==> config.mk <==
export PLATFORM = ihp-sg13g2
export DESIGN_NAME = f3m_serial_mult
export DESIGN_NICKNAME = d
export VERILOG_FILES = /design/src/rtl/f3m_serial_mult.sv
export SDC_FILE = /design/constraint.sdc
export NUM_CORES = 1
export LEC_CHECK = 0
export BUFFER_PORTS_ARGS = -buffer_cell sg13g2_buf_2
export CAP_MARGIN = 30
export CORE_MARGIN = 18
export CORE_UTILIZATION = 25
export CTS_BUF_LIST = sg13g2_buf_8
export DETAILED_ROUTE_END_ITERATION = 8
export GPL_TIMING_DRIVEN = 0
export PLACE_DENSITY = 0.51
export SYNTH_ARGS = -nofsm -noshare
export SYNTH_HDL_FRONTEND = slang
export SYNTH_SLANG_ARGS = --single-unit
==> constraint.sdc <==
create_clock -name clk -period 1.15 [get_ports clk]
set_input_delay 0.115 -clock clk [delete_from_list [all_inputs] [get_ports clk]]
set_output_delay 0.115 -clock clk [all_outputs]
set_load 0.1 [all_outputs]
==> src/rtl/f3m_serial_mult.sv <==
// Trit-serial multiplier over F_{3^97}, modulus x^97 + x^12 + 2.
// Horner accumulation consumes one trit of b per clock, most significant trit first.
module f3m_serial_mult (
    input  logic         clk,
    input  logic         reset,
    input  logic [193:0] a,
    input  logic [193:0] b,
    output logic [193:0] c,
    output logic         done
);

    localparam int unsigned N_TRITS = 97;
    localparam int unsigned W       = 2 * N_TRITS;
    localparam int unsigned CNT_W   = 7;
    localparam int unsigned LAST    = N_TRITS - 1;

    logic [W-1:0]     r_a;
    logic [W-1:0]     r_b;
    logic [W-1:0]     r_acc;
    logic [CNT_W-1:0] r_cnt;
    logic             r_done;

    logic [W-1:0]     w_acc_x;
    logic [W-1:0]     w_acc_next;
    logic [W-1:0]     w_b_next;
    logic [1:0]       w_top;
    logic [1:0]       w_digit;
    logic             w_last;

    // Trit addition mod 3; never produces the illegal code 11.
    function automatic logic [1:0] f_tadd(input logic [1:0] x, input logic [1:0] y);
        logic [2:0] s;
        s = 3'(x) + 3'(y);
        case (s)
            3'd0, 3'd3: f_tadd = 2'b00;
            3'd1, 3'd4: f_tadd = 2'b01;
            3'd2, 3'd5: f_tadd = 2'b10;
            default:    f_tadd = 2'b00;
        endcase
    endfunction

    function automatic logic [1:0] f_tneg(input logic [1:0] x);
        case (x)
            2'b01:   f_tneg = 2'b10;
            2'b10:   f_tneg = 2'b01;
            default: f_tneg = 2'b00;
        endcase
    endfunction

    function automatic logic [1:0] f_tscale(input logic [1:0] x, input logic [1:0] d);
        case (d)
            2'b01:   f_tscale = x;
            2'b10:   f_tscale = f_tneg(x);
            default: f_tscale = 2'b00;
        endcase
    endfunction

    // Next accumulator: acc*x reduced (x^97 = 2x^12 + 1) plus digit * A.
    always_comb begin
        w_acc_x    = '0;
        w_acc_next = '0;
        w_top      = r_acc[W-1 -: 2];
        w_digit    = r_b[W-1 -: 2];
        w_b_next   = {r_b[W-3:0], 2'b00};
        w_last     = (r_cnt == CNT_W'(LAST));

        w_acc_x        = {r_acc[W-3:0], w_top};
        w_acc_x[25:24] = f_tadd(r_acc[23:22], f_tneg(w_top));

        for (int i = 0; i < int'(N_TRITS); i++) begin
            w_acc_next[2*i +: 2] = f_tadd(w_acc_x[2*i +: 2], f_tscale(r_a[2*i +: 2], w_digit));
        end
    end

    // Operands captured on reset; frozen once done is set.
    always_ff @(posedge clk) begin
        if (reset) begin
            r_a    <= a;
            r_b    <= b;
            r_acc  <= '0;
            r_cnt  <= '0;
            r_done <= 1'b0;
        end else if (!r_done) begin
            r_acc  <= w_acc_next;
            r_b    <= w_b_next;
            r_cnt  <= r_cnt + CNT_W'(1);
            r_done <= w_last;
        end
    end

    assign c    = r_acc;
    assign done = r_done;

endmodule

==> results of run 1 <==
[flip-flops by register name (all words and copies together) (netlist names)]
name   count
c        194
r_a      194
r_b      194
r_cnt      7
done       1
[timing repair]
item	in CTS	in global routing
endpoints found under the setup margin	503	446
resized for setup	682	138
hold buffers	388	0
hold endpoints to repair	388	0
cloned	0	0
setup buffers	173	69
pin swaps	216	164
[worst max-delay path by stage]
stage | slack (ns) | startpoint | endpoint
final | -0.58 | r_b[193] | c[170]
after global routing | -0.67 | r_b[193] | c[3]
after CTS | -0.60 | r_b[193] | c[35]
after detailed placement | -2.23 | r_b[193] | c[3]
after global placement | -0.64 | reset | r_a[188]
after floorplan | -0.08 | r_b[192] | c[104]
[cell families after synthesis]
logic type             after synthesis
AND/OR/NAND/NOR                   1256
other                                1
buffers and inverters              723
AO/OA/AOI/OAI                     1282
flip-flops                         590
multiplexers                       440
XOR/XNOR                            99
[final cells by class]
type / count / area (um2) / share of cell area [%]
diodes: 2 / 10.9 / 0.0112
plain buffers: 603 / 6980 / 7.19
clock buffers: 98 / 2310 / 2.38
clock inverters: 13 / 92.5 / 0.0953
inverters: 108 / 590 / 0.608
multi-input cells: 3077 / 33300 / 34.3
flip-flops and latches: 590 / 29000 / 29.9
tie cells: 590 / 4280 / 4.41
repair buffers: 1467 / 20500 / 21.1
[stage by stage]
| step | TNS (ns) | worst slack, ns |
|---|---|---|
| after floorplan | -5.70 | -0.0761 |
| after global placement | -240.27 | -0.642 |
| after detailed placement | -491.15 | -2.23 |
| after CTS | -89.56 | -0.601 |
| after global routing | -117.77 | -0.671 |
| final | -85.86 | -0.585 |
[worst max-delay path, delay by kind of cell, from the launching register on]
| kind | cells | cell delay, ns |
|---|---|---|
| buffers and inverters | 9 | 0.79 |
| flip-flops | 1 | 0.20 |
| AND/OR/NAND/NOR | 2 | 0.15 |
| XOR/XNOR | 1 | 0.11 |
| multiplexers | 2 | 0.24 |
| AO/OA/AOI/OAI | 1 | 0.11 |
[routing by layer]
| metal | track usage, % | vias up | part of all wire (%) |
|---|---|---|---|
| Metal1 | - | 19200 | - |
| Metal2 | 22.6 | 17500 | 50 |
| Metal3 | 16.0 | 1342 | 45 |
| Metal4 | 0.893 | 40 | 5.5 |
| Metal5 | 0 | - | 0.073 |
[placed cells by master, fill, tap and decap left out, types with 207 or more instances in the layout]
cell             n
dlygate4sd3_1  388
nor2b_1        224
dfrbpq_1       549
buf_8          207
and2_1         276
mux2_1         434
buf_1          660
nand2_1        407
a22oi_1        231
buf_2          730
tiehi          590
o21ai_1        513
a21oi_1        418
[where the power goes]
part | total [mW] | internal, mW | switching [mW]
sequential | 31.2 | 30.4 | 0.860
combinational | 20.6 | 9.10 | 11.5
clock | 12.3 | 6.33 | 5.97
total | 64.2 | 45.8 | 18.3
==> results.sh, run 1 <==
export IMPL_yosys_top_cells_area="dfrbpq_1, mux2_1, o21ai_1"
export IMPL_final_nets=6921
export IMPL_yosysWarnings=1
export IMPL_cts_root_buffer="buf_8"
export IMPL_final_max_slew_viol_count=0
export IMPL_drive_above_1_share_pct=20.1
export IMPL_crit_chain="buf_8 -> buf_16 -> xnor2_1 -> buf_8 -> buf_16 -> buf_16 -> buf_1 -> buf_16 -> buf_16 -> buf_16 -> nor2_1 -> mux2_1 -> mux2_1 -> o21ai_1 -> and2_1"
export IMPL_setup_worst_path_start_class="flip-flop"
export IMPL_wl_metal2_um=120000
export IMPL_dpl_hpwl_um=190000
export IMPL_die_w_um=558
export IMPL_clock_fmax_mhz=577
export IMPL_cts_buffer_depth=3
export IMPL_worst_hold_slack_ns=0.192
export IMPL_tap_cells=0
export IMPL_setup_slack_ns=-0.585
export IMPL_r2r_start="r_b[193]"
export IMPL_slew_headroom_pct=76.1
export IMPL_drc=0
export IMPL_grt_pass1_wl_um=330000
export IMPL_htreeDepth=4
export IMPL_worst_pin_slew_ns=0.600
export IMPL_synth_compound_area_share_pct=18.3
export IMPL_netlist_area_leader_share_pct=42.5
export IMPL_hold_path_depth=5
export IMPL_area_delta_synth_final_pct=42.6
export IMPL_initial_core_util_pct=25.2
export IMPL_violations="max-fanout violations, negative setup slack"
export IMPL_drt_first_pass_iters=5
export IMPL_hold_viol_final=0
export IMPL_holdPathEnd="c[25]"
export IMPL_fin_crit_ns=1.73
export IMPL_ys_seq_area_share_pct=42.5
export IMPL_path_clk_slew_ns=0.04
export IMPL_core_area_mm2=0.270
export IMPL_required_ns=1.46
export IMPL_dp_cells=5830
export IMPL_cts_inserted_buffers=94
export IMPL_grt_max_degree=17
export IMPL_grtUsageTotal_pct=9.71
export IMPL_status="finished with violations"
export IMPL_first_iter_violations=2652
export IMPL_cp_end_kind="flip-flop"
export IMPL_syn_avg_cell_area_um2=15.5
export IMPL_wl_metal4_um=13300
export IMPL_port_buffers=583
export IMPL_min_from="reset"
export IMPL_clock_latency_ns=0.44
export IMPL_critical_path_max_stage_delay_ns=0.20
export IMPL_min_path_type="in2reg"
export IMPL_gp_congestion=0.514
export IMPL_crit_top_cell="buf_16"
export IMPL_cts_sinks=590
export IMPL_synthCells=4391
export IMPL_grt_overflow=0
export IMPL_arrival_ns=2.04
export IMPL_cp_max_fo=8
export IMPL_cp_slowest_cell="dfrbpq_2"
export IMPL_synth_most_common_cell="dfrbpq_1"
export IMPL_pwr_density_cell_mw_per_mm2=661
export IMPL_rows=137
export IMPL_die_y_um=558
export IMPL_setup_viol=198
export IMPL_synth_mux_area_share_pct=11.7
export IMPL_finalNonFillerCells=6548
export IMPL_synth_common_cells="dfrbpq_1, o21ai_1, a21oi_1"
export IMPL_criticalPathCategory="reg2reg"
export IMPL_synthSimpleGateAreaFrac_pct=15.5
export IMPL_reg2reg_depth=15
export IMPL_drt_total_wl_um=242000
export IMPL_cts_tree="built"
export IMPL_synth_top_flop_cell="dfrbpq_1"
export IMPL_synth_distinct_cells=31
export IMPL_synth_ff_latch_count=590
export IMPL_design_area_mm2=0.0971
export IMPL_fin_skew_ns=0.0263
export IMPL_post_drt_wl_per_cell_um=36.9
export IMPL_antenna_found_initial=11
export IMPL_synth_comb_area_leader="compound AO/OA/AOI/OAI gates"
export IMPL_synth_top_area_cell="dfrbpq_1"
export IMPL_metal3_length_um=109000
export IMPL_vias=38000
export IMPL_yosys_area_share_xor_xnor_pct=2.11
export IMPL_rrSetupSlack_ns=-0.58
export IMPL_rr_endpoint="c[170]"
export IMPL_synth_area_mm2=0.0681
export IMPL_irDropWorstVdd_uv=13200
export IMPL_fill_cells=17300
export IMPL_post_route_util_pct=36.0
export IMPL_num_io_pins=585
export IMPL_first_global_vias=38000
export IMPL_total_leakage_power_nw=11500
export IMPL_finalCritPeriodShare_pct=151
export IMPL_maxCapViolCount=0
export IMPL_rsz0062_at_grt="yes"
export IMPL_dpl_cell_area_mm2=0.0798
export IMPL_power_mw=64.2
export IMPL_routed_via_density=5.81
export IMPL_drv_fanout=1
export IMPL_die_area_mm2=0.311
export IMPL_antenna_left=0
(Power assumes the default switching activity.)
==> inputs of run 2 (changes only) <==
--- a/config.mk
+++ b/config.mk
@@ -10,9 +10,10 @@
 export CORE_MARGIN = 18
 export CORE_UTILIZATION = 25
 export CTS_BUF_LIST = sg13g2_buf_8
+export CTS_CLUSTER_DIAMETER = 100
 export DETAILED_ROUTE_END_ITERATION = 8
 export GPL_TIMING_DRIVEN = 0
-export PLACE_DENSITY = 0.51
+export PLACE_DENSITY = 0.49
 export SYNTH_ARGS = -nofsm -noshare
 export SYNTH_HDL_FRONTEND = slang
 export SYNTH_SLANG_ARGS = --single-unit
==> run 2 against run 1 <==
- the flow still finishes with violations (max-fanout violations, negative setup slack)
- worst hold slack better by 0.032 ns
- sequential cell count is the same
- count of clock-buffer cells in the layout rose by 21
- critical endpoint is now c[193]
==> results.sh, run 2 (synthesized netlist as in run 1, its figures left out) <==
export IMPL_area_delta_synth_final_pct=43.9
export IMPL_total_leakage_power_nw=11500
export IMPL_final_max_slew_viol_count=0
export IMPL_slew_headroom_pct=75.2
export IMPL_fin_crit_ns=1.77
export IMPL_cp_end_kind="flip-flop"
export IMPL_status="finished with violations"
export IMPL_antenna_left=0
export IMPL_cp_max_fo=8
export IMPL_setup_slack_ns=-0.615
export IMPL_rrSetupSlack_ns=-0.62
export IMPL_worst_pin_slew_ns=0.623
export IMPL_clock_fmax_mhz=567
export IMPL_post_route_util_pct=36.3
export IMPL_routed_via_density=5.78
export IMPL_drc=0
export IMPL_power_mw=65.9
export IMPL_die_w_um=558
export IMPL_required_ns=1.47
export IMPL_multi_input_area_mm2=0.0334
export IMPL_setup_worst_path_start_class="flip-flop"
export IMPL_grt_overflow=0
export IMPL_rr_endpoint="c[193]"
export IMPL_drive_above_1_share_pct=20.6
export IMPL_first_iter_violations=2436
export IMPL_fin_skew_ns=0.0248
export IMPL_vias=38100
export IMPL_r2r_start="r_b[193]"
export IMPL_path_clk_slew_ns=0.04
export IMPL_fill_cells=17300
export IMPL_pwr_density_cell_mw_per_mm2=673
export IMPL_drv_fanout=1
export IMPL_final_setup_tns_ns=-96.60
export IMPL_antenna_found_initial=12
export IMPL_arrival_ns=2.08
export IMPL_irDropWorstVdd_uv=32400
export IMPL_grtUsageTotal_pct=9.70
export IMPL_die_area_mm2=0.311
export IMPL_hold_path_depth=4
export IMPL_core_area_mm2=0.270
export IMPL_die_y_um=558
export IMPL_port_buffers=583
export IMPL_cts_root_buffer="buf_8"
export IMPL_clock_latency_ns=0.44
export IMPL_final_common_cell="buf_2"
export IMPL_min_from="b[146]"
export IMPL_dpl_hpwl_um=188000
export IMPL_criticalPathCategory="reg2reg"
export IMPL_cts_inserted_buffers=99
export IMPL_min_path_type="in2reg"
export IMPL_rsz0062_at_grt="yes"
export IMPL_setup_viol=203
export IMPL_cts_tree="built"
export IMPL_hold_viol_final=0
export IMPL_mostFrequentLayoutCells="buf_2, buf_1, tiehi"
export IMPL_cts_buffer_depth=3
export IMPL_cts_sinks=590
export IMPL_num_io_pins=585
export IMPL_initial_core_util_pct=25.2
export IMPL_wl_metal4_um=13800
export IMPL_rows=137
export IMPL_metal3_length_um=110000
export IMPL_post_drt_wl_per_cell_um=36.7
export IMPL_holdPathEnd="r_b[146]"
export IMPL_finalCritPeriodShare_pct=153
export IMPL_drt_first_pass_iters=5
export IMPL_reg2reg_depth=16
export IMPL_htreeDepth=4
export IMPL_final_nets=6944
export IMPL_grt_max_degree=17
export IMPL_maxCapViolCount=0
export IMPL_ff_latch_area_mm2=0.0290
export IMPL_grt_pass1_wl_um=331000
export IMPL_tap_cells=0
export IMPL_wl_metal2_um=118000
export IMPL_first_global_vias=38100
export IMPL_violations="max-fanout violations, negative setup slack"
export IMPL_drt_total_wl_um=242000
export IMPL_gp_congestion=0.525
## run 2: cell types whose count changed in the layout (fill, tap and decap cells not counted), moves of 3 or more
cell     change
buf_2        -3
mux2_2       -3
mux2_1       +3
a21oi_2     +11
inv_4        +6
buf_1       +21
buf_16       +9
a21oi_1     -11
nand2_1     -10
buf_4       +11
nand2_2     +10
## run 2: where the power goes
part	internal [mW]	switching [mW]
clock network	7.70	6.36
logic	9.09	11.5
registers	30.4	0.873
## run 2: how the worst max path moves through the flow
stage                  start     end  slack (ns)  cells past startpoint
global route        r_b[193]   c[17]       -0.73                     15
floorplan           r_b[192]  c[104]       -0.08                     10
finish              r_b[193]  c[193]       -0.62                     16
CTS                 r_b[193]  c[117]       -0.61                     14
detailed placement  r_b[193]  c[153]       -2.09                     14
global placement        done    c[0]       -0.63                      5
## run 2: cell type report
cell class              instances  share of cell area, %
flip-flops and latches        590                   29.6
clock inverters                19                  0.159
clock buffers                 119                   2.87
inverters                     108                  0.602
diodes                          2                 0.0111
multi-input cells            3077                   34.1
repair buffers               1484                   21.1
tie cells                     590                   4.37
plain buffers                 604                   7.14
## run 2: layer usage
layer / GRT usage, % / up-vias / share of wire, %
Metal1: - / 19200 / -
Metal2: 22.6 / 17400 / 49
Metal3: 16.1 / 1401 / 45
Metal4: 0.688 / 41 / 5.7
Metal5: 0 / - / 0.13
## run 2: critical path, cell delays in order (launching register included)
cell and delay (ns):
dfrbpq_2 0.21, buf_8 0.09, buf_16 0.07, buf_1 0.10, buf_16 0.09, buf_16 0.07, buf_8 0.07, buf_8 0.07
buf_8 0.08, buf_16 0.08, buf_16 0.07, buf_16 0.08, nand2b_1 0.09, a22oi_1 0.12, a22oi_1 0.08, o21ai_1 0.15
a21oi_1 0.10
## run 2: what timing repair did
action                                 in CTS  in global routing
gates resized for setup                   664                162
pin swaps                                 254                186
setup buffers                             163                 99
hold buffers                              389                  0
cloned                                      0                  0
endpoints found under the hold margin     391                  0
setup endpoints to repair                 463                429
## run 2: metrics by stage
step | setup WS, ns | instance area [um2] | instances | hold slack [ns]
finish | -0.615 | 97900 | 6593 | 0.225
global route | -0.729 | 97900 | 6592 | 0.0974
CTS | -0.609 | 95800 | 6512 | 0.117
detailed placement | -2.09 | 79800 | 5830 | 0.282
global placement | -0.632 | 77800 | 5563 | 0.280
floorplan | -0.0761 | 72500 | 4980 | 0.214
==> inputs of run 3 (changes only) <==
--- a/config.mk
+++ b/config.mk
@@ -5,6 +5,7 @@
 export SDC_FILE = /design/constraint.sdc
 export NUM_CORES = 1
 export LEC_CHECK = 0
+export ABC_CLOCK_PERIOD_IN_PS = 1150
 export BUFFER_PORTS_ARGS = -buffer_cell sg13g2_buf_2
 export CAP_MARGIN = 30
 export CORE_MARGIN = 18
@@ -13,6 +14,7 @@
 export CTS_CLUSTER_DIAMETER = 100
 export DETAILED_ROUTE_END_ITERATION = 8
 export GPL_TIMING_DRIVEN = 0
+export MAX_ROUTING_LAYER = Metal4
 export PLACE_DENSITY = 0.49
 export SYNTH_ARGS = -nofsm -noshare
 export SYNTH_HDL_FRONTEND = slang
==> run 3 against run 2 <==
- the flow still finishes with violations (max-fanout violations, negative setup slack)
- critical path depth shrank 1
- via count rose by 0.18%
- clock power about the same
- die area is the same
- global-route usage grew 3.7 points
- core utilization is 0.12 points higher
- non-clock buffer count shrank 9
- cell area increased by 0.32%
- first-iteration DRC count decreased by 0.66%
- register-to-register slack improved by 0.03 ns
- worst hold slack improved by 0.0037 ns
- sequential power hardly changed
- largest power group unchanged
==> results.sh, run 3 (synthesized netlist as in run 1, its figures left out) <==
export IMPL_cts_root_buffer="buf_8"
export IMPL_dpl_cell_area_mm2=0.0798
export IMPL_setup_slack_ns=-0.586
export IMPL_die_y_um=558
export IMPL_dpl_hpwl_um=188000
export IMPL_maxCapViolCount=0
export IMPL_antenna_found_initial=10
export IMPL_drive_above_1_share_pct=20.6
export IMPL_rrSetupSlack_ns=-0.59
export IMPL_finalCritPeriodShare_pct=151
export IMPL_dp_cells=5830
export IMPL_cts_buffer_depth=3
export IMPL_final_max_slew_viol_count=0
export IMPL_path_clk_slew_ns=0.04
export IMPL_rr_endpoint="c[17]"
export IMPL_initial_core_util_pct=25.2
export IMPL_grt_overflow=0
export IMPL_clock_latency_ns=0.44
export IMPL_drt_first_pass_iters=5
export IMPL_htreeDepth=4
export IMPL_arrival_ns=2.05
export IMPL_hold_path_depth=4
export IMPL_grt_pass1_wl_um=331000
export IMPL_post_drt_wl_per_cell_um=36.8
export IMPL_cts_sinks=590
export IMPL_final_common_cell="buf_1"
export IMPL_area_delta_synth_final_pct=44.3
export IMPL_setup_worst_path_start_class="flip-flop"
export IMPL_holdPathEnd="r_b[146]"
export IMPL_cp_slowest_cell="dfrbpq_2"
export IMPL_core_area_mm2=0.270
export IMPL_top_usage_layer="Metal2"
export IMPL_vias=38200
export IMPL_first_iter_violations=2420
export IMPL_crit_buf_inv=10
export IMPL_num_io_pins=585
export IMPL_gp_congestion=0.654
export IMPL_use_metal2_pct=22.6
export IMPL_final_nets=6935
export IMPL_die_area_mm2=0.311
export IMPL_grt_metal4_usage_pct=0.716
export IMPL_tap_cells=0
export IMPL_crit_chain="buf_8 -> buf_16 -> xnor2_1 -> buf_8 -> buf_16 -> buf_16 -> buf_8 -> buf_16 -> buf_16 -> buf_16 -> buf_16 -> o21ai_1 -> o21ai_1 -> o21ai_1 -> a21oi_1"
export IMPL_grt_max_degree=17
export IMPL_cp_end_kind="flip-flop"
export IMPL_antenna_left=0
export IMPL_critical_path_max_stage_delay_ns=0.21
export IMPL_pwr_density_cell_mw_per_mm2=672
export IMPL_rsz0062_at_grt="yes"
export IMPL_status="finished with violations"
export IMPL_finalNonFillerCells=6589
export IMPL_drc=0
export IMPL_crit_top_cell="buf_16"
export IMPL_r2r_start="r_b[193]"
export IMPL_worst_pin_slew_ns=0.599
export IMPL_path_delay_family="buffers and inverters"
export IMPL_design_area_mm2=0.0982
export IMPL_cts_inserted_buffers=99
export IMPL_required_ns=1.46
export IMPL_criticalPathCategory="reg2reg"
export IMPL_min_from="b[146]"
export IMPL_clock_fmax_mhz=576
export IMPL_first_global_vias=38400
export IMPL_total_leakage_power_nw=11500
export IMPL_cp_max_fo=8
export IMPL_routed_via_density=5.79
export IMPL_violations="max-fanout violations, negative setup slack"
export IMPL_drv_fanout=2
export IMPL_slew_headroom_pct=76.1
export IMPL_grtUsageTotal_pct=13.4
export IMPL_rows=137
export IMPL_min_path_type="in2reg"
export IMPL_reg2reg_depth=15
export IMPL_hold_viol_final=0
export IMPL_die_w_um=558
export IMPL_fin_crit_ns=1.74
export IMPL_dp_slack_ns=-2.09
export IMPL_cts_tree="built"
export IMPL_setup_viol=196
export IMPL_mostFrequentLayoutCells="buf_1, buf_2, tiehi"
export IMPL_fin_skew_ns=0.0227
export IMPL_use_metal3_pct=16.1
export IMPL_irDropWorstVdd_uv=30600
export IMPL_port_buffers=583
export IMPL_drt_total_wl_um=242000
-- run 3: changes by cell type in the layout (fill, tap and decap cells not counted), sizes merged --
| cell | previous run | this run |
|---|---|---|
| antennanp | 2 | 7 |
| buf | 1818 | 1809 |
-- run 3: worst min-delay path, stage by stage --
cell and delay [ns]:
dlygate4sd3_1 0.36, buf_2 0.07, nand2_1 0.04, o21ai_1 0.04
-- run 3: worst max-delay path by stage --
stage	cells after the start	slack, ns	to	startpoint
2_1_floorplan	10	-0.08	c[104]	r_b[192]
3_3_place_gp	5	-0.63	c[0]	done
3_5_place_dp	14	-2.09	c[153]	r_b[193]
4_1_cts	14	-0.61	c[117]	r_b[193]
5_1_grt	15	-0.69	c[17]	r_b[193]
6_report	15	-0.59	c[17]	r_b[193]
-- run 3: final cells by class --
| cell class | count | area [um2] |
|---|---|---|
| Multi-Input combinational cell | 3077 | 33400 |
| Inverter | 108 | 590 |
| Clock inverter | 19 | 156 |
| Timing Repair Buffer | 1474 | 20900 |
| Fill cell | 17300 | 172000 |
| Tie cell | 590 | 4280 |
| Buffer | 605 | 7070 |
| Clock buffer | 119 | 2810 |
| Sequential cell | 590 | 29000 |
| Antenna cell | 7 | 38.1 |
-- run 3: repair_timing --
item,CTS,global route
setup buffers,163,84
hold endpoints to repair,391,0
hold buffers,389,0
pin swaps,254,173
endpoints found under the setup margin,463,460
resized for setup,664,265
-- run 3: metrics by stage --
| stage | total power [mW] | setup TNS [ns] | util (%) | hold slack (ns) |
|---|---|---|---|---|
| finish | 66.0 | -93.20 | 36.4 | 0.229 |
| global route | 68.7 | -119.59 | 36.4 | 0.0821 |
| CTS | 65.4 | -98.35 | 35.5 | 0.117 |
| detailed placement | 48.0 | -431.05 | 29.6 | 0.282 |
| global placement | 47.4 | -203.67 | 28.8 | 0.280 |
| floorplan | 43.1 | -5.70 | - | 0.214 |
-- run 3: power by group --
part / switching [mW] / internal [mW]
combinational: 11.5 / 9.25
clock: 6.34 / 7.70
sequential: 0.908 / 30.4
total: 18.7 / 47.3
-- run 3: per-layer routing --
metal   share of wire [%]  wire [um]
Metal2                 50     120000
Metal5                  0          0
Metal3                 45     110000
Metal4                5.0      12100
